==> src/rtl/writeback_stage_pkg.sv <==
// Shared definitions for the writeback stage: M/W bus layout, bus width and
// the halt FSM state encoding.
package writeback_stage_pkg;

  localparam int W_BUS_WIDTH = 39;

  localparam int ALU_MSB        = 38;
  localparam int ALU_LSB        = 23;
  localparam int MEM_MSB        = 22;
  localparam int MEM_LSB        = 7;
  localparam int WR_REG_MSB     = 6;
  localparam int WR_REG_LSB     = 3;
  localparam int HALT_BIT       = 2;
  localparam int REG_WRITE_BIT  = 1;
  localparam int MEM_TO_REG_BIT = 0;

  typedef enum logic [1:0] {
    RUN       = 2'd0,
    HALT_PEND = 2'd1,
    HALTED    = 2'd2
  } halt_state_e;

endpackage

==> src/rtl/mw_pipe_reg.sv <==
// Pipeline register with async reset, stall (hold) and flush (bubble).
// Flush outranks stall; a flushed entry is all-zero with valid cleared.
module mw_pipe_reg #(
  parameter int WIDTH = 39
) (
  input  logic             clk,
  input  logic             rst,
  input  logic             stall,
  input  logic             flush,
  input  logic [WIDTH-1:0] d,
  input  logic             valid_in,
  output logic [WIDTH-1:0] q,
  output logic             valid_q
);

  logic [WIDTH-1:0] data_q, data_d;
  logic             vld_q, vld_d;

  always_comb begin
    // NOTE: every combinational output gets a default first, so no path leaves it unassigned and no latch is inferred.
    data_d = data_q;
    vld_d  = vld_q;
    if (flush) begin
      data_d = '0;
      vld_d  = 1'b0;
    end else if (!stall) begin
      data_d = d;
      vld_d  = valid_in;
    end
  end

  always_ff @(posedge clk or posedge rst) begin
    if (rst) begin
      // NOTE: sequential state uses non-blocking assignments so every flop samples pre-edge values.
      data_q <= '0;
      vld_q  <= 1'b0;
    end else begin
      data_q <= data_d;
      vld_q  <= vld_d;
    end
  end

  assign q       = data_q;
  assign valid_q = vld_q;

endmodule

==> src/rtl/writeback_stage.sv <==
// Writeback stage: M/W register, result select, register-write gating, halt FSM.
// Define WB_PERF_CNT_EN to add the retired-instruction counter and retired_cnt port.
module writeback_stage
  import writeback_stage_pkg::*;
(
  input  logic                   clk,
  input  logic                   rst,
  input  logic [W_BUS_WIDTH-1:0] W_in,
  input  logic                   valid_M,
  input  logic                   stall_W,
  input  logic                   flush_W,
  output logic [15:0]            wr_data_W,
  output logic [3:0]             wr_reg_W,
  output logic                   RegWrite_W,
  output logic                   halt_pend,
  output logic                   hlt
`ifdef WB_PERF_CNT_EN
  ,
  output logic [15:0]            retired_cnt
`endif
);

  halt_state_e            state_q, state_d;
  logic [W_BUS_WIDTH-1:0] w_q;
  logic                   valid_w;
  logic                   halted;

  assign halted = (state_q == HALTED);

  // Once halted the register is frozen regardless of stall/flush requests.
  mw_pipe_reg #(
    .WIDTH (W_BUS_WIDTH)
  ) u_mw_reg (
    .clk      (clk),
    .rst      (rst),
    .stall    (stall_W | halted),
    .flush    (flush_W & ~halted),
    .d        (W_in),
    .valid_in (valid_M),
    .q        (w_q),
    .valid_q  (valid_w)
  );

  always_comb begin
    state_d = state_q;
    case (state_q)
      RUN:       if (valid_w && w_q[HALT_BIT] && !stall_W) state_d = HALT_PEND;
      HALT_PEND: state_d = HALTED;
      HALTED:    state_d = HALTED;
      default:   state_d = RUN;
    endcase
  end

  always_ff @(posedge clk or posedge rst) begin
    if (rst) state_q <= RUN;
    else     state_q <= state_d;
  end

  assign wr_data_W  = w_q[MEM_TO_REG_BIT] ? w_q[MEM_MSB:MEM_LSB] : w_q[ALU_MSB:ALU_LSB];
  assign wr_reg_W   = w_q[WR_REG_MSB:WR_REG_LSB];
  // R0 is hard-wired zero, so writes to it are suppressed here.
  assign RegWrite_W = w_q[REG_WRITE_BIT] & valid_w & (wr_reg_W != 4'd0) & ~halted;
  assign halt_pend  = (state_q != RUN);
  assign hlt        = halted;

`ifdef WB_PERF_CNT_EN
  logic [15:0] retired_cnt_q, retired_cnt_d;

  always_comb begin
    retired_cnt_d = retired_cnt_q;
    if (valid_w && !stall_W && !halted) retired_cnt_d = retired_cnt_q + 16'd1;
  end

  always_ff @(posedge clk or posedge rst) begin
    if (rst) retired_cnt_q <= 16'd0;
    else     retired_cnt_q <= retired_cnt_d;
  end

  assign retired_cnt = retired_cnt_q;
`endif

endmodule

==> config.mk <==
export PLATFORM = ihp-sg13g2
export DESIGN_NAME = writeback_stage
export DESIGN_NICKNAME = d
export VERILOG_FILES = /design/src/rtl/writeback_stage_pkg.sv /design/src/rtl/mw_pipe_reg.sv /design/src/rtl/writeback_stage.sv
export SDC_FILE = /design/constraint.sdc
export NUM_CORES = 1
export LEC_CHECK = 0
export BUFFER_PORTS_ARGS = -buffer_cell sg13g2_buf_2
export CORE_UTILIZATION = 45
export CTS_CLUSTER_DIAMETER = 80
export CTS_CLUSTER_SIZE = 4
export DETAILED_ROUTE_END_ITERATION = 8
export PLACE_DENSITY = 0.72
export SLEW_MARGIN = 20
export SYNTH_ARGS = -nofsm -noshare
export SYNTH_HDL_FRONTEND = slang
export SYNTH_SLANG_ARGS = --single-unit
==> constraint.sdc <==
create_clock -name clk -period 1.4 [get_ports clk]
set_input_delay 0.28 -clock clk [delete_from_list [all_inputs] [get_ports clk]]
set_output_delay 0.28 -clock clk [all_outputs]
set_load 0.1 [all_outputs]
**Word-level counts from Yosys, hierarchy flattened**

Cells that the tools add are included.
W data, S select, Z words.

- Register bits: 42
- Input bits: 44
- Output and inout port bits: 23
- Logic and storage cells: 27

- Eq/ne operators: 4
- Multiplexer cells: 7
- Bitwise logic cells: 6
- Reductions and logical operators: 7

Operators by type and width:

| cell | count |
|---|---|
| $mux W39 | 2 |
| $mux W16 | 1 |
| $and A1 B1 Y1 | 4 |
| $ne A2 B2 Y1 const B | 2 |
| $pmux W2 S2 | 1 |
| $reduce_bool A4 Y1 | 1 |
| $eq A2 B1 Y1 const B | 1 |
| $eq A2 B2 Y1 const B | 1 |
| $logic_and A1 B1 Y1 | 2 |
| $logic_not A2 Y1 | 1 |
| $mux W1 | 2 |
| $mux W2 | 1 |
| $reduce_bool A2 Y1 | 1 |
| $reduce_or A2 Y1 | 1 |
| $logic_not A1 Y1 | 1 |
| $not A1 Y1 | 1 |
| $or A1 B1 Y1 | 1 |

**Longest topological paths before layout**

Gate-level depths: netlist (run 1).

- Depth in word-level cells: 4
- Mapped depth: 5
- Gate-level depth less buffers: 3

**Modules after synthesis**

Synthesis (run 1) repeated with hierarchy kept, for this count alone.

- Cell total of the unflattened synthesis: 207
- Area total of the unflattened synthesis: 4160.4 sq um

Modules (own cells, without submodules):

| module | instances | cells an instance | area an instance (sq um) | sequential area each (sq um) |
|---|---|---|---|---|
| mw_pipe_reg | 1 | 175 | 3565.3 | 1959.6 |
| writeback_stage | 1 | 32 | 595.1 | 98.0 |

**Worst setup path after synthesis (run 1)**

Ideal clock, no wire load.

- Path kind: register -> output
- From: register state_q[1]
- To: output port RegWrite_W
- Arrival: 1377 ps
- Required time: 1120 ps
- Slack: -257 ps
- Stages on the path, launching flop included: 3
- Buffers on the path: 0
- Path through: dfrbpq_1 -> nor2b_2 -> nor3_1

- Word-level cells in the longest chain between the ends: 3

Ends and longest elaborated chain:

| item | line | RTL |
|---|---|---|
| start: declaration | writeback_stage.sv:23 | `halt_state_e state_q, state_d;` |
| start signal: assignment | writeback_stage.sv:56 | `else state_q <= state_d;` |
| $eq A2 B2 Y1 | writeback_stage.sv:28 | `assign halted = (state_q == HALTED);` |
| via hlt | writeback_stage.sv:16 | `output logic hlt` |
| $not A1 Y1 | writeback_stage.sv:62 | `assign RegWrite_W = w_q[REG_WRITE_BIT] & valid_w & (wr_reg_W != 4'd0) & ~halted;` |
| $and A1 B1 Y1 | writeback_stage.sv:62 |  |
| end: declaration | writeback_stage.sv:14 | `output logic RegWrite_W,` |

The timed path passes the listed nets, and every way through them passes these cells.

**Final worst setup path (run 1)**

- From: register u_mw_reg.data_q[0], in the netlist u_mw_reg.q[0]
- To: output port wr_data_W[4]

- Word-level cells in the longest chain between the ends: 1

Ends and longest elaborated chain:

| item | line | RTL |
|---|---|---|
| start: declaration | mw_pipe_reg.sv:16 | `logic [WIDTH-1:0] data_q, data_d;` |
| start signal: assignment | mw_pipe_reg.sv:38 | `data_q <= data_d;` |
| $mux W16 | writeback_stage.sv:59 | `assign wr_data_W = w_q[MEM_TO_REG_BIT] ? w_q[MEM_MSB:MEM_LSB] : w_q[ALU_MSB:ALU_LSB];` |
| end: declaration | writeback_stage.sv:12 | `output logic [15:0] wr_data_W,` |

Every way passes these cells.

==> impl_metrics.py, run 1 <==
metrics = {
    "placement": {
        "hpwl_mm": 5.33,
        "port_buffers": 66,
        "place.gp.congestion": 0.500,
        "dp_slack_ns": 0.245,
        "place_inst": 238,
    },
    "logic_synthesis": {
        "ys_ff_latch": 42,
        "ys_types": 14,
        "synthMuxAreaShare_pct": 27.2,
        "synth_cells": 164,
        "syn_avg_cell_area_um2": 22.8,
        "seq_area_frac_synth_pct": 55.0,
        "syn-num-nets": 208,
        "synth-simple-area-share_pct": 11.5,
        "synth_xor_area_share_pct": 0.388,
        "syn_area_um2": 3740,
        "ys.warnings.count": 1,
        "synth_comb_area_leader": "multiplexers",
        "synth_compound_area_share_pct": 0.388,
    },
    "critical_path": {
        "critical_path_depth": 3,
        "critPathLaunch": "u_mw_reg.q[0]",
        "crit_top_cell": "buf_2",
        "crit_path_end_kind": "output port",
        "critPathMaxFanout": 8,
        "timing.rr.start": "state_q[1]",
        "path_class": "reg2out",
        "critPathTopFamily": "buffers and inverters",
        "arrival_ns": 1.04,
        "path_buf_inv": 2,
        "cp-start-kind": "flip-flop",
        "cpPeakStageDelay_ns": 0.23,
        "required_ns": 1.12,
        "crit_chain": "buf_2 -> mux2_1 -> buf_2",
        "slowest_stage": "dfrbpq_1",
        "worst-r2r-cell-count": 5,
    },
    "power_and_ir_drop": {
        "netSwitchingFraction_pct": 36.2,
        "p_int_w": 0.00392,
        "power_w": 0.00615,
        "p_per_area_nw_per_um2": 1290,
        "vdd_drop_max_v": 0.00949,
        "p_clk_share_pct": 8.4,
        "seq_power_share_pct": 41.6,
        "p_switching_w": 0.00222,
        "power_leakage_nw": 234,
        "power_frac_comb_pct": 50.0,
    },
    "min_path": {
        "min_from": "stall_W",
        "hp-class": "in2reg",
        "hold_depth": 2,
    },
    "timing": {
        "hold_violations": 0,
        "setup_violations": 0,
        "period_needed_ns": 1.32,
        "finalCritPeriodShare_pct": 94.0,
        "fin_tns_setup_ns": 0,
        "timing.final.ws_setup_ns": 0.0843,
        "max_slew_margin_pct": 91.2,
        "worst-slew-pin-transition_ns": 0.220,
        "drv_fanout": 0,
        "clock.fmax_ghz": 0.760,
        "drv_slew": 0,
        "holdWs_ns": 0.187,
        "rsz0062_at_grt": "no",
        "fin_worst_skew_ns": 0.00272,
    },
    "status": {
        "status": "complete, no violations",
    },
    "route": {
        "dr.pass1.iters": 4,
        "routed-wl-metal3_mm": 3.10,
        "wl_mm": 6.53,
        "vias_per_cell": 5.29,
        "metal4_length_um": 55,
        "drt_iter0_drc": 48,
        "wirelength_metal2_mm": 3.37,
        "post_drt_wl_per_cell_um": 25.8,
        "drc_errors": 0,
        "ant_nets": 0,
        "via_count": 1339,
    },
    "cts": {
        "cts_tree": "built",
        "cts_hold_buf": 0,
        "htreeDepth": 3,
        "insertion_delay_ns": 0.23,
        "clkTransAtPathRegs_ns": 0.04,
        "clock_sinks": 42,
        "numCtsBuffers": 9,
        "root_buffer": "buf_4",
        "clockBufferDepth": 2,
    },
    "global_route": {
        "grt_pass1_vias": 1567,
        "grt-ovfl-total": 0,
        "grt_pass1_wl_mm": 10.1,
        "antenna_found_initial": 0,
        "grt_max_degree": 9,
        "grt_use_total_pct": 5.92,
    },
    "floorplan": {
        "io_pins": 67,
        "die_width_um": 126,
        "start_util_pct": 47.4,
        "taps": 0,
        "coreArea_um2": 7890,
        "die-area_um2": 15900,
        "fp.dieH_um": 126,
        "rows": 23,
    },
    "layout": {
        "mostFrequentLayoutCells": "buf_2, mux2_1, dfrbpq_1",
        "drive_above_1_share_pct": 34.0,
        "syn2layout_area_growth_pct": 27.9,
        "final_nets": 293,
        "antennaDiodeCount": 0,
        "regArea_um2": 2060,
        "layout_commonest_cell": "buf_2",
        "multiInputGateArea_um2": 1480,
        "fin_cells": 253,
        "fill_cells": 391,
    },
    "run": {
        "drv_cap": 0,
    },
}
-- metrics by stage --
step	util [%]	area, µm²
4_1_cts	60.6	4780
3_5_place_dp	58.5	4620
6_report	60.6	4780
3_3_place_gp	58.5	4620
5_1_grt	60.6	4780
2_1_floorplan	-	3740
-- timing repair --
action / 4_1_cts / 5_1_grt
setup buffers: 0 / 0
setup endpoints to repair: 0 / 3
resized for setup: 0 / 1
-- path summary, 6_finish.rpt --
check	endpoint	slack, ns
worst max register to register	u_mw_reg.q[14]	0.38
worst min-delay path	state_q[0]	0.19
max in group asynchronous	u_mw_reg.q[22]	0.65
worst min register to register	state_q[1]	0.29
worst max-delay path	wr_data_W[4]	0.08
min in group asynchronous	u_mw_reg.q[36]	0.41
-- cells in the mapped netlist --
| master | instances | area (µm²) |
|---|---|---|
| xor2_1 | 1 | 14.5 |
| inv_1 | 2 | 10.9 |
| mux2_1 | 56 | 1020 |
| dfrbpq_1 | 42 | 2060 |
| nor4_1 | 1 | 10.9 |
| or2_2 | 1 | 10.9 |
| nand2_1 | 2 | 14.5 |
| a21oi_2 | 1 | 14.5 |
| nor2b_2 | 1 | 12.7 |
| buf_8 | 5 | 118 |
| buf_2 | 2 | 18.1 |
| nor2b_1 | 40 | 363 |
| buf_1 | 8 | 58.1 |
| nor3_1 | 2 | 18.1 |
-- cell type report --
cell class / instances / share of cell area [%]
sequential: 42 / 43.0
multi-input combinational: 105 / 31.0
timing repair buffer: 89 / 22.3
clock buffer: 9 / 2.73
clock inverter: 6 / 0.683
inverter: 2 / 0.228
-- cell families (layout without fill, tap and decap cells) --
group / after synthesis / in the layout
mux: 56 / 56
xor+xnor: 1 / 1
simple gates: 47 / 47
flops: 42 / 42
buf+inv: 17 / 106
compound gates: 1 / 1
-- routing by layer --
layer | up-vias | track usage, % | share of wire (%)
Metal1 | 753 | - | -
Metal2 | 576 | 14.5 | 52
Metal3 | 10 | 9.73 | 48
Metal4 | 0 | 0 | 0.84
Metal5 | - | 0 | 0
-- power groups by stage --
stage | logic, W | clock network [W] | registers (W)
after detailed placement | 0.00310 | 0 | 0.00258
after global placement | 0.00307 | 0 | 0.00258
after CTS | 0.00310 | 0.000530 | 0.00257
after floorplan | 0.00229 | 0 | 0.00250
final | 0.00307 | 0.000515 | 0.00256
after global routing | 0.00319 | 0.000586 | 0.00261
-- registers in the layout (all words and copies together), names as in the netlist --
| register | cells |
|---|---|
| u_mw_reg.q | 39 |
| u_mw_reg.valid_q | 1 |
| state_q | 2 |
-- worst reg2reg max path: cells and delay by family, from the launching register on --
| kind | cells | stage delay, ns |
|---|---|---|
| buf+inv | 2 | 0.27 |
| flops | 1 | 0.19 |
| mux | 1 | 0.18 |
| compound gates | 1 | 0.15 |
| simple gates | 1 | 0.11 |
Power figures use the tool's default switching activity.
==> run 2, diff against run 1 <==
- CORE_UTILIZATION: 45 -> 52
- PLACE_DENSITY: 0.72 -> 0.81
==> impl_metrics.py, run 2 (synthesized netlist as in run 1, its figures left out) <==
metrics = {
    "route": {
        "wirelength_metal2_mm": 3.36,
        "drt_iter0_drc": 44,
        "vias_per_cell": 5.27,
        "routed-wl-metal3_mm": 2.85,
        "ant_nets": 0,
        "drc_errors": 0,
        "routed.top_layer": "Metal4",
        "post_drt_wl_per_cell_um": 24.9,
        "wl_mm": 6.29,
        "metal4_length_um": 74,
        "dr.pass1.iters": 4,
        "via_count": 1334,
    },
    "floorplan": {
        "io_pins": 67,
        "taps": 0,
        "die-area_um2": 14300,
        "die_width_um": 120,
        "start_util_pct": 53.2,
        "fp.dieH_um": 120,
        "coreArea_um2": 7030,
        "rows": 22,
    },
    "critical_path": {
        "path_class": "reg2out",
        "crit_top_cell": "buf_2",
        "slowest_stage": "dfrbpq_1",
        "cp-start-kind": "flip-flop",
        "crit_chain": "buf_2 -> mux2_1 -> buf_2",
        "required_ns": 1.12,
        "path_buf_inv": 2,
        "crit_path_end_kind": "output port",
        "critPathTopFamily": "buffers and inverters",
        "cpPeakStageDelay_ns": 0.22,
        "arrival_ns": 1.01,
        "critPathMaxFanout": 8,
    },
    "layout": {
        "layout_commonest_cell": "buf_2",
        "fill_cells": 346,
        "regArea_um2": 2060,
        "antennaDiodeCount": 0,
        "drive_above_1_share_pct": 33.6,
        "mostFrequentLayoutCells": "buf_2, mux2_1, dfrbpq_1",
        "final_nets": 293,
        "largest_reg_flops": 39,
        "syn2layout_area_growth_pct": 21.9,
        "multiInputGateArea_um2": 1480,
    },
    "global_route": {
        "grt_pass1_vias": 1560,
        "grt_use_total_pct": 6.39,
        "antenna_found_initial": 0,
        "grt_max_degree": 9,
        "grt-ovfl-total": 0,
        "grt_pass1_wl_mm": 9.89,
    },
    "timing": {
        "fin_worst_skew_ns": 0.00240,
        "clock.fmax_ghz": 0.774,
        "drv_slew": 0,
        "setup_violations": 0,
        "max_slew_margin_pct": 91.1,
        "fin_tns_setup_ns": 0,
        "finalCritPeriodShare_pct": 92.2,
        "period_needed_ns": 1.29,
        "rsz0062_at_grt": "no",
        "hold_violations": 0,
        "worst-slew-pin-transition_ns": 0.223,
        "drv_fanout": 0,
    },
    "cts": {
        "clock_sinks": 42,
        "htreeDepth": 3,
        "clockBufferDepth": 2,
        "cts_tree": "built",
        "insertion_delay_ns": 0.22,
        "numCtsBuffers": 9,
        "clkTransAtPathRegs_ns": 0.04,
        "cts_hold_buf": 0,
        "root_buffer": "buf_4",
    },
    "power_and_ir_drop": {
        "power_w": 0.00576,
        "power_leakage_nw": 186,
        "p_per_area_nw_per_um2": 1260,
        "vdd_drop_max_v": 0.0128,
    },
    "placement": {
        "hpwl_mm": 5.06,
        "place.gp.congestion": 0.542,
        "port_buffers": 66,
    },
    "min_path": {
        "hp-class": "in2reg",
    },
    "status": {
        "status": "complete, no violations",
    },
    "run": {
        "drv_cap": 0,
    },
}
## run 2: cell count changes in the layout (fill, tap and decap cells not counted)
cell,previous run,this run
buf_16,7,1
buf_1,16,17
buf_2,63,69
buf_4,10,9
## run 2: final cells by class
| class | instances | share of cell area, % |
|---|---|---|
| multi-input combinational | 105 | 32.5 |
| sequential | 42 | 45.2 |
| clock inverter | 6 | 0.717 |
| timing repair buffer | 89 | 18.5 |
| inverter | 2 | 0.239 |
| clock buffer | 9 | 2.87 |
## run 2: metal layers
| layer | vias to the layer above | GRT usage (%) |
|---|---|---|
| Metal1 | 754 | - |
| Metal2 | 566 | 15.5 |
| Metal3 | 14 | 10.6 |
| Metal4 | 0 | 0 |
| Metal5 | - | 0 |
## run 2: power breakdown
part	total (W)	internal, W	switching [W]
registers	0.00256	0.00236	0.000192
logic	0.00270	0.000975	0.00172
clock network	0.000508	0.000249	0.000259
## run 2: worst paths after layout
| check | endpoint | cells after the start | slack, ns | from |
|---|---|---|---|---|
| worst max-delay path | wr_data_W[2] | 3 | 0.11 | u_mw_reg.q[0] |
| worst min register to register | state_q[1] | 1 | 0.28 | state_q[1] |
| max in group asynchronous | u_mw_reg.q[11] | 4 | 0.73 | rst |
| worst max register to register | u_mw_reg.q[38] | 4 | 0.40 | state_q[1] |
| worst min-delay path | state_q[0] | 2 | 0.19 | stall_W |
| min in group asynchronous | u_mw_reg.q[29] | 2 | 0.34 | rst |
## run 2: repair_timing
item / in CTS / in global routing
gates resized for setup: 0 / 1
endpoints found under the setup margin: 0 / 8
setup buffers: 0 / 0
## run 2: through the flow
| stage | instances | util, % | hold slack (ns) | instance area (µm²) | setup WS, ns |
|---|---|---|---|---|---|
| floorplan | 164 | - | 0.251 | 3740 | 0.173 |
| global placement | 238 | 62.5 | 0.266 | 4390 | 0.269 |
| detailed placement | 238 | 62.5 | 0.279 | 4390 | 0.257 |
| CTS | 253 | 64.8 | 0.181 | 4550 | 0.0135 |
| global route | 253 | 64.9 | 0.172 | 4560 | 0.0303 |
| finish | 253 | 64.9 | 0.193 | 4560 | 0.109 |
==> run 3, diff against run 2 <==
- ABC_AREA: not set -> 1
- CORE_UTILIZATION: 52 -> 55
- PLACE_DENSITY: 0.81 -> 0.82
==> impl_metrics.py, run 3 <==
metrics = {
    "status": {
        "status": "complete, no violations",
    },
    "floorplan": {
        "taps": 0,
        "start_util_pct": 57.9,
        "die-area_um2": 15900,
        "fp.dieH_um": 126,
        "rows": 23,
        "die_width_um": 126,
        "io_pins": 67,
        "coreArea_um2": 7890,
    },
    "layout": {
        "final_nets": 429,
        "drive_above_1_share_pct": 43.4,
        "antennaDiodeCount": 0,
        "syn2layout_area_growth_pct": 21.8,
        "stdcell_area_um2": 5570,
        "mostFrequentLayoutCells": "nand2_2, buf_2, inv_1",
        "multiInputGateArea_um2": 1930,
        "largest_reg_flops": 39,
        "regArea_um2": 2060,
        "fill_cells": 379,
        "layout_commonest_cell": "nand2_2",
    },
    "critical_path": {
        "critPathMaxFanout": 6,
        "path_class": "reg2out",
        "crit_top_cell": "buf_2",
        "critPathTopFamily": "buffers and inverters",
        "required_ns": 1.12,
        "slowest_stage": "dfrbpq_2",
        "cpPeakStageDelay_ns": 0.24,
        "cp-start-kind": "flip-flop",
        "crit_path_end_kind": "output port",
        "path_buf_inv": 2,
        "arrival_ns": 0.99,
        "crit_chain": "buf_2 -> mux2_1 -> buf_2",
    },
    "logic_synthesis": {
        "ys_types": 18,
        "synth_common_cells": "nand2_2, dfrbpq_1, inv_1, nor2_1, nand3_1",
        "syn-num-nets": 342,
        "synth_area_leaders": "dfrbpq_1, nand2_2, nand3_1, nor2_1, mux2_1",
        "synth_ff_type": "dfrbpq_1",
        "ys.warnings.count": 1,
        "synth_top_area_share_pct": 45.0,
        "yosysMostFrequentCell": "nand2_2",
        "seq_area_frac_synth_pct": 45.0,
        "synth_cells": 298,
        "syn_area_um2": 4570,
        "syn_avg_cell_area_um2": 15.3,
        "ys_ff_latch": 42,
        "synth_area_leader_cell": "dfrbpq_1",
    },
    "global_route": {
        "grt-ovfl-total": 0,
        "antenna_found_initial": 0,
        "grt_use_total_pct": 7.12,
        "grt_pass1_wl_mm": 12.5,
        "grt_pass1_vias": 2051,
        "grt_max_degree": 9,
    },
    "cts": {
        "cts_hold_buf": 0,
        "insertion_delay_ns": 0.22,
        "clockBufferDepth": 2,
        "numCtsBuffers": 9,
        "clock_sinks": 42,
        "htreeDepth": 3,
        "cts_tree": "built",
        "root_buffer": "buf_4",
        "clkTransAtPathRegs_ns": 0.05,
    },
    "timing": {
        "worst-slew-pin-transition_ns": 0.239,
        "setup_violations": 0,
        "period_needed_ns": 1.27,
        "fin_worst_skew_ns": 0.00587,
        "holdWs_ns": 0.191,
        "clock.fmax_ghz": 0.788,
        "rsz0062_at_grt": "no",
        "fin_tns_setup_ns": 0,
        "hold_violations": 0,
        "timing.final.ws_setup_ns": 0.131,
        "drv_slew": 0,
        "finalCritPeriodShare_pct": 90.6,
        "max_slew_margin_pct": 90.4,
        "drv_fanout": 0,
    },
    "route": {
        "via_count": 1895,
        "drt_iter0_drc": 95,
        "ant_nets": 0,
        "post_drt_wl_per_cell_um": 20.2,
        "dr.pass1.iters": 4,
        "wl_mm": 7.86,
        "drc_errors": 0,
        "vias_per_cell": 4.87,
    },
    "power_and_ir_drop": {
        "vdd_drop_max_v": 0.0222,
        "p_per_area_nw_per_um2": 1100,
        "power_w": 0.00611,
        "power_leakage_nw": 189,
    },
    "placement": {
        "dp_slack_ns": 0.241,
        "place_area_um2": 5400,
        "place.gp.congestion": 0.487,
        "port_buffers": 66,
        "hpwl_mm": 6.52,
    },
    "min_path": {
        "hp-class": "in2reg",
    },
    "run": {
        "drv_cap": 0,
    },
}
-- run 3: worst paths after layout --
kind,start,cells after the start,end,slack [ns]
min reg2reg,u_mw_reg.q[15],2,u_mw_reg.q[15],0.29
max,u_mw_reg.q[0],3,wr_data_W[5],0.13
max reg2reg,state_q[0],6,u_mw_reg.q[31],0.42
min in group asynchronous,rst,2,u_mw_reg.q[35],0.38
min,stall_W,2,state_q[0],0.19
max in group asynchronous,rst,4,u_mw_reg.q[14],0.73
-- run 3: timing repair --
item,CTS,global route
setup endpoints to repair,0,3
gates resized for setup,0,2
setup buffers,0,0
endpoints found under the hold margin,0,0
-- run 3: layer usage --
layer | part of all wire [%] | routed length, µm | up-vias | GRT usage [%]
Metal5 | 0 | 0 | - | 0
Metal1 | - | - | 1106 | -
Metal3 | 41 | 3240 | 12 | 10.7
Metal4 | 1.2 | 94 | 0 | 0
Metal2 | 58 | 4530 | 777 | 18.9
-- run 3: cells by family after synthesis --
| logic type | Yosys count | share of synthesized area [%] |
|---|---|---|
| simple gates | 171 | 35.5 |
| mux | 16 | 6.35 |
| buf+inv | 68 | 12.8 |
| flops | 42 | 45.0 |
| xor+xnor | 1 | 0.318 |
-- run 3: final cells by class --
class	instances	area share, %
clock buffers	9	2.35
clock inverters	6	0.587
inverters	44	4.43
multi-input cells	188	34.7
flip-flops and latches	42	37.0
repair buffers	100	21.0
-- run 3: power by group --
part | internal, W | total [W] | switching (W)
combinational | 0.00111 | 0.00303 | 0.00192
sequential | 0.00232 | 0.00256 | 0.000239
clock | 0.000249 | 0.000516 | 0.000267
-- run 3: worst reg2reg max path, delay by kind of cell (launching register included) --
| kind | cells | stage delay, ns |
|---|---|---|
| buf+inv | 3 | 0.39 |
| flops | 1 | 0.21 |
| simple gates | 3 | 0.25 |
-- run 3: metrics by stage --
stage	utilization, %	std cells
3_5_place_dp	68.4	374
3_3_place_gp	68.4	374
2_1_floorplan	-	298
6_report	70.6	389
5_1_grt	70.6	389
4_1_cts	70.5	389
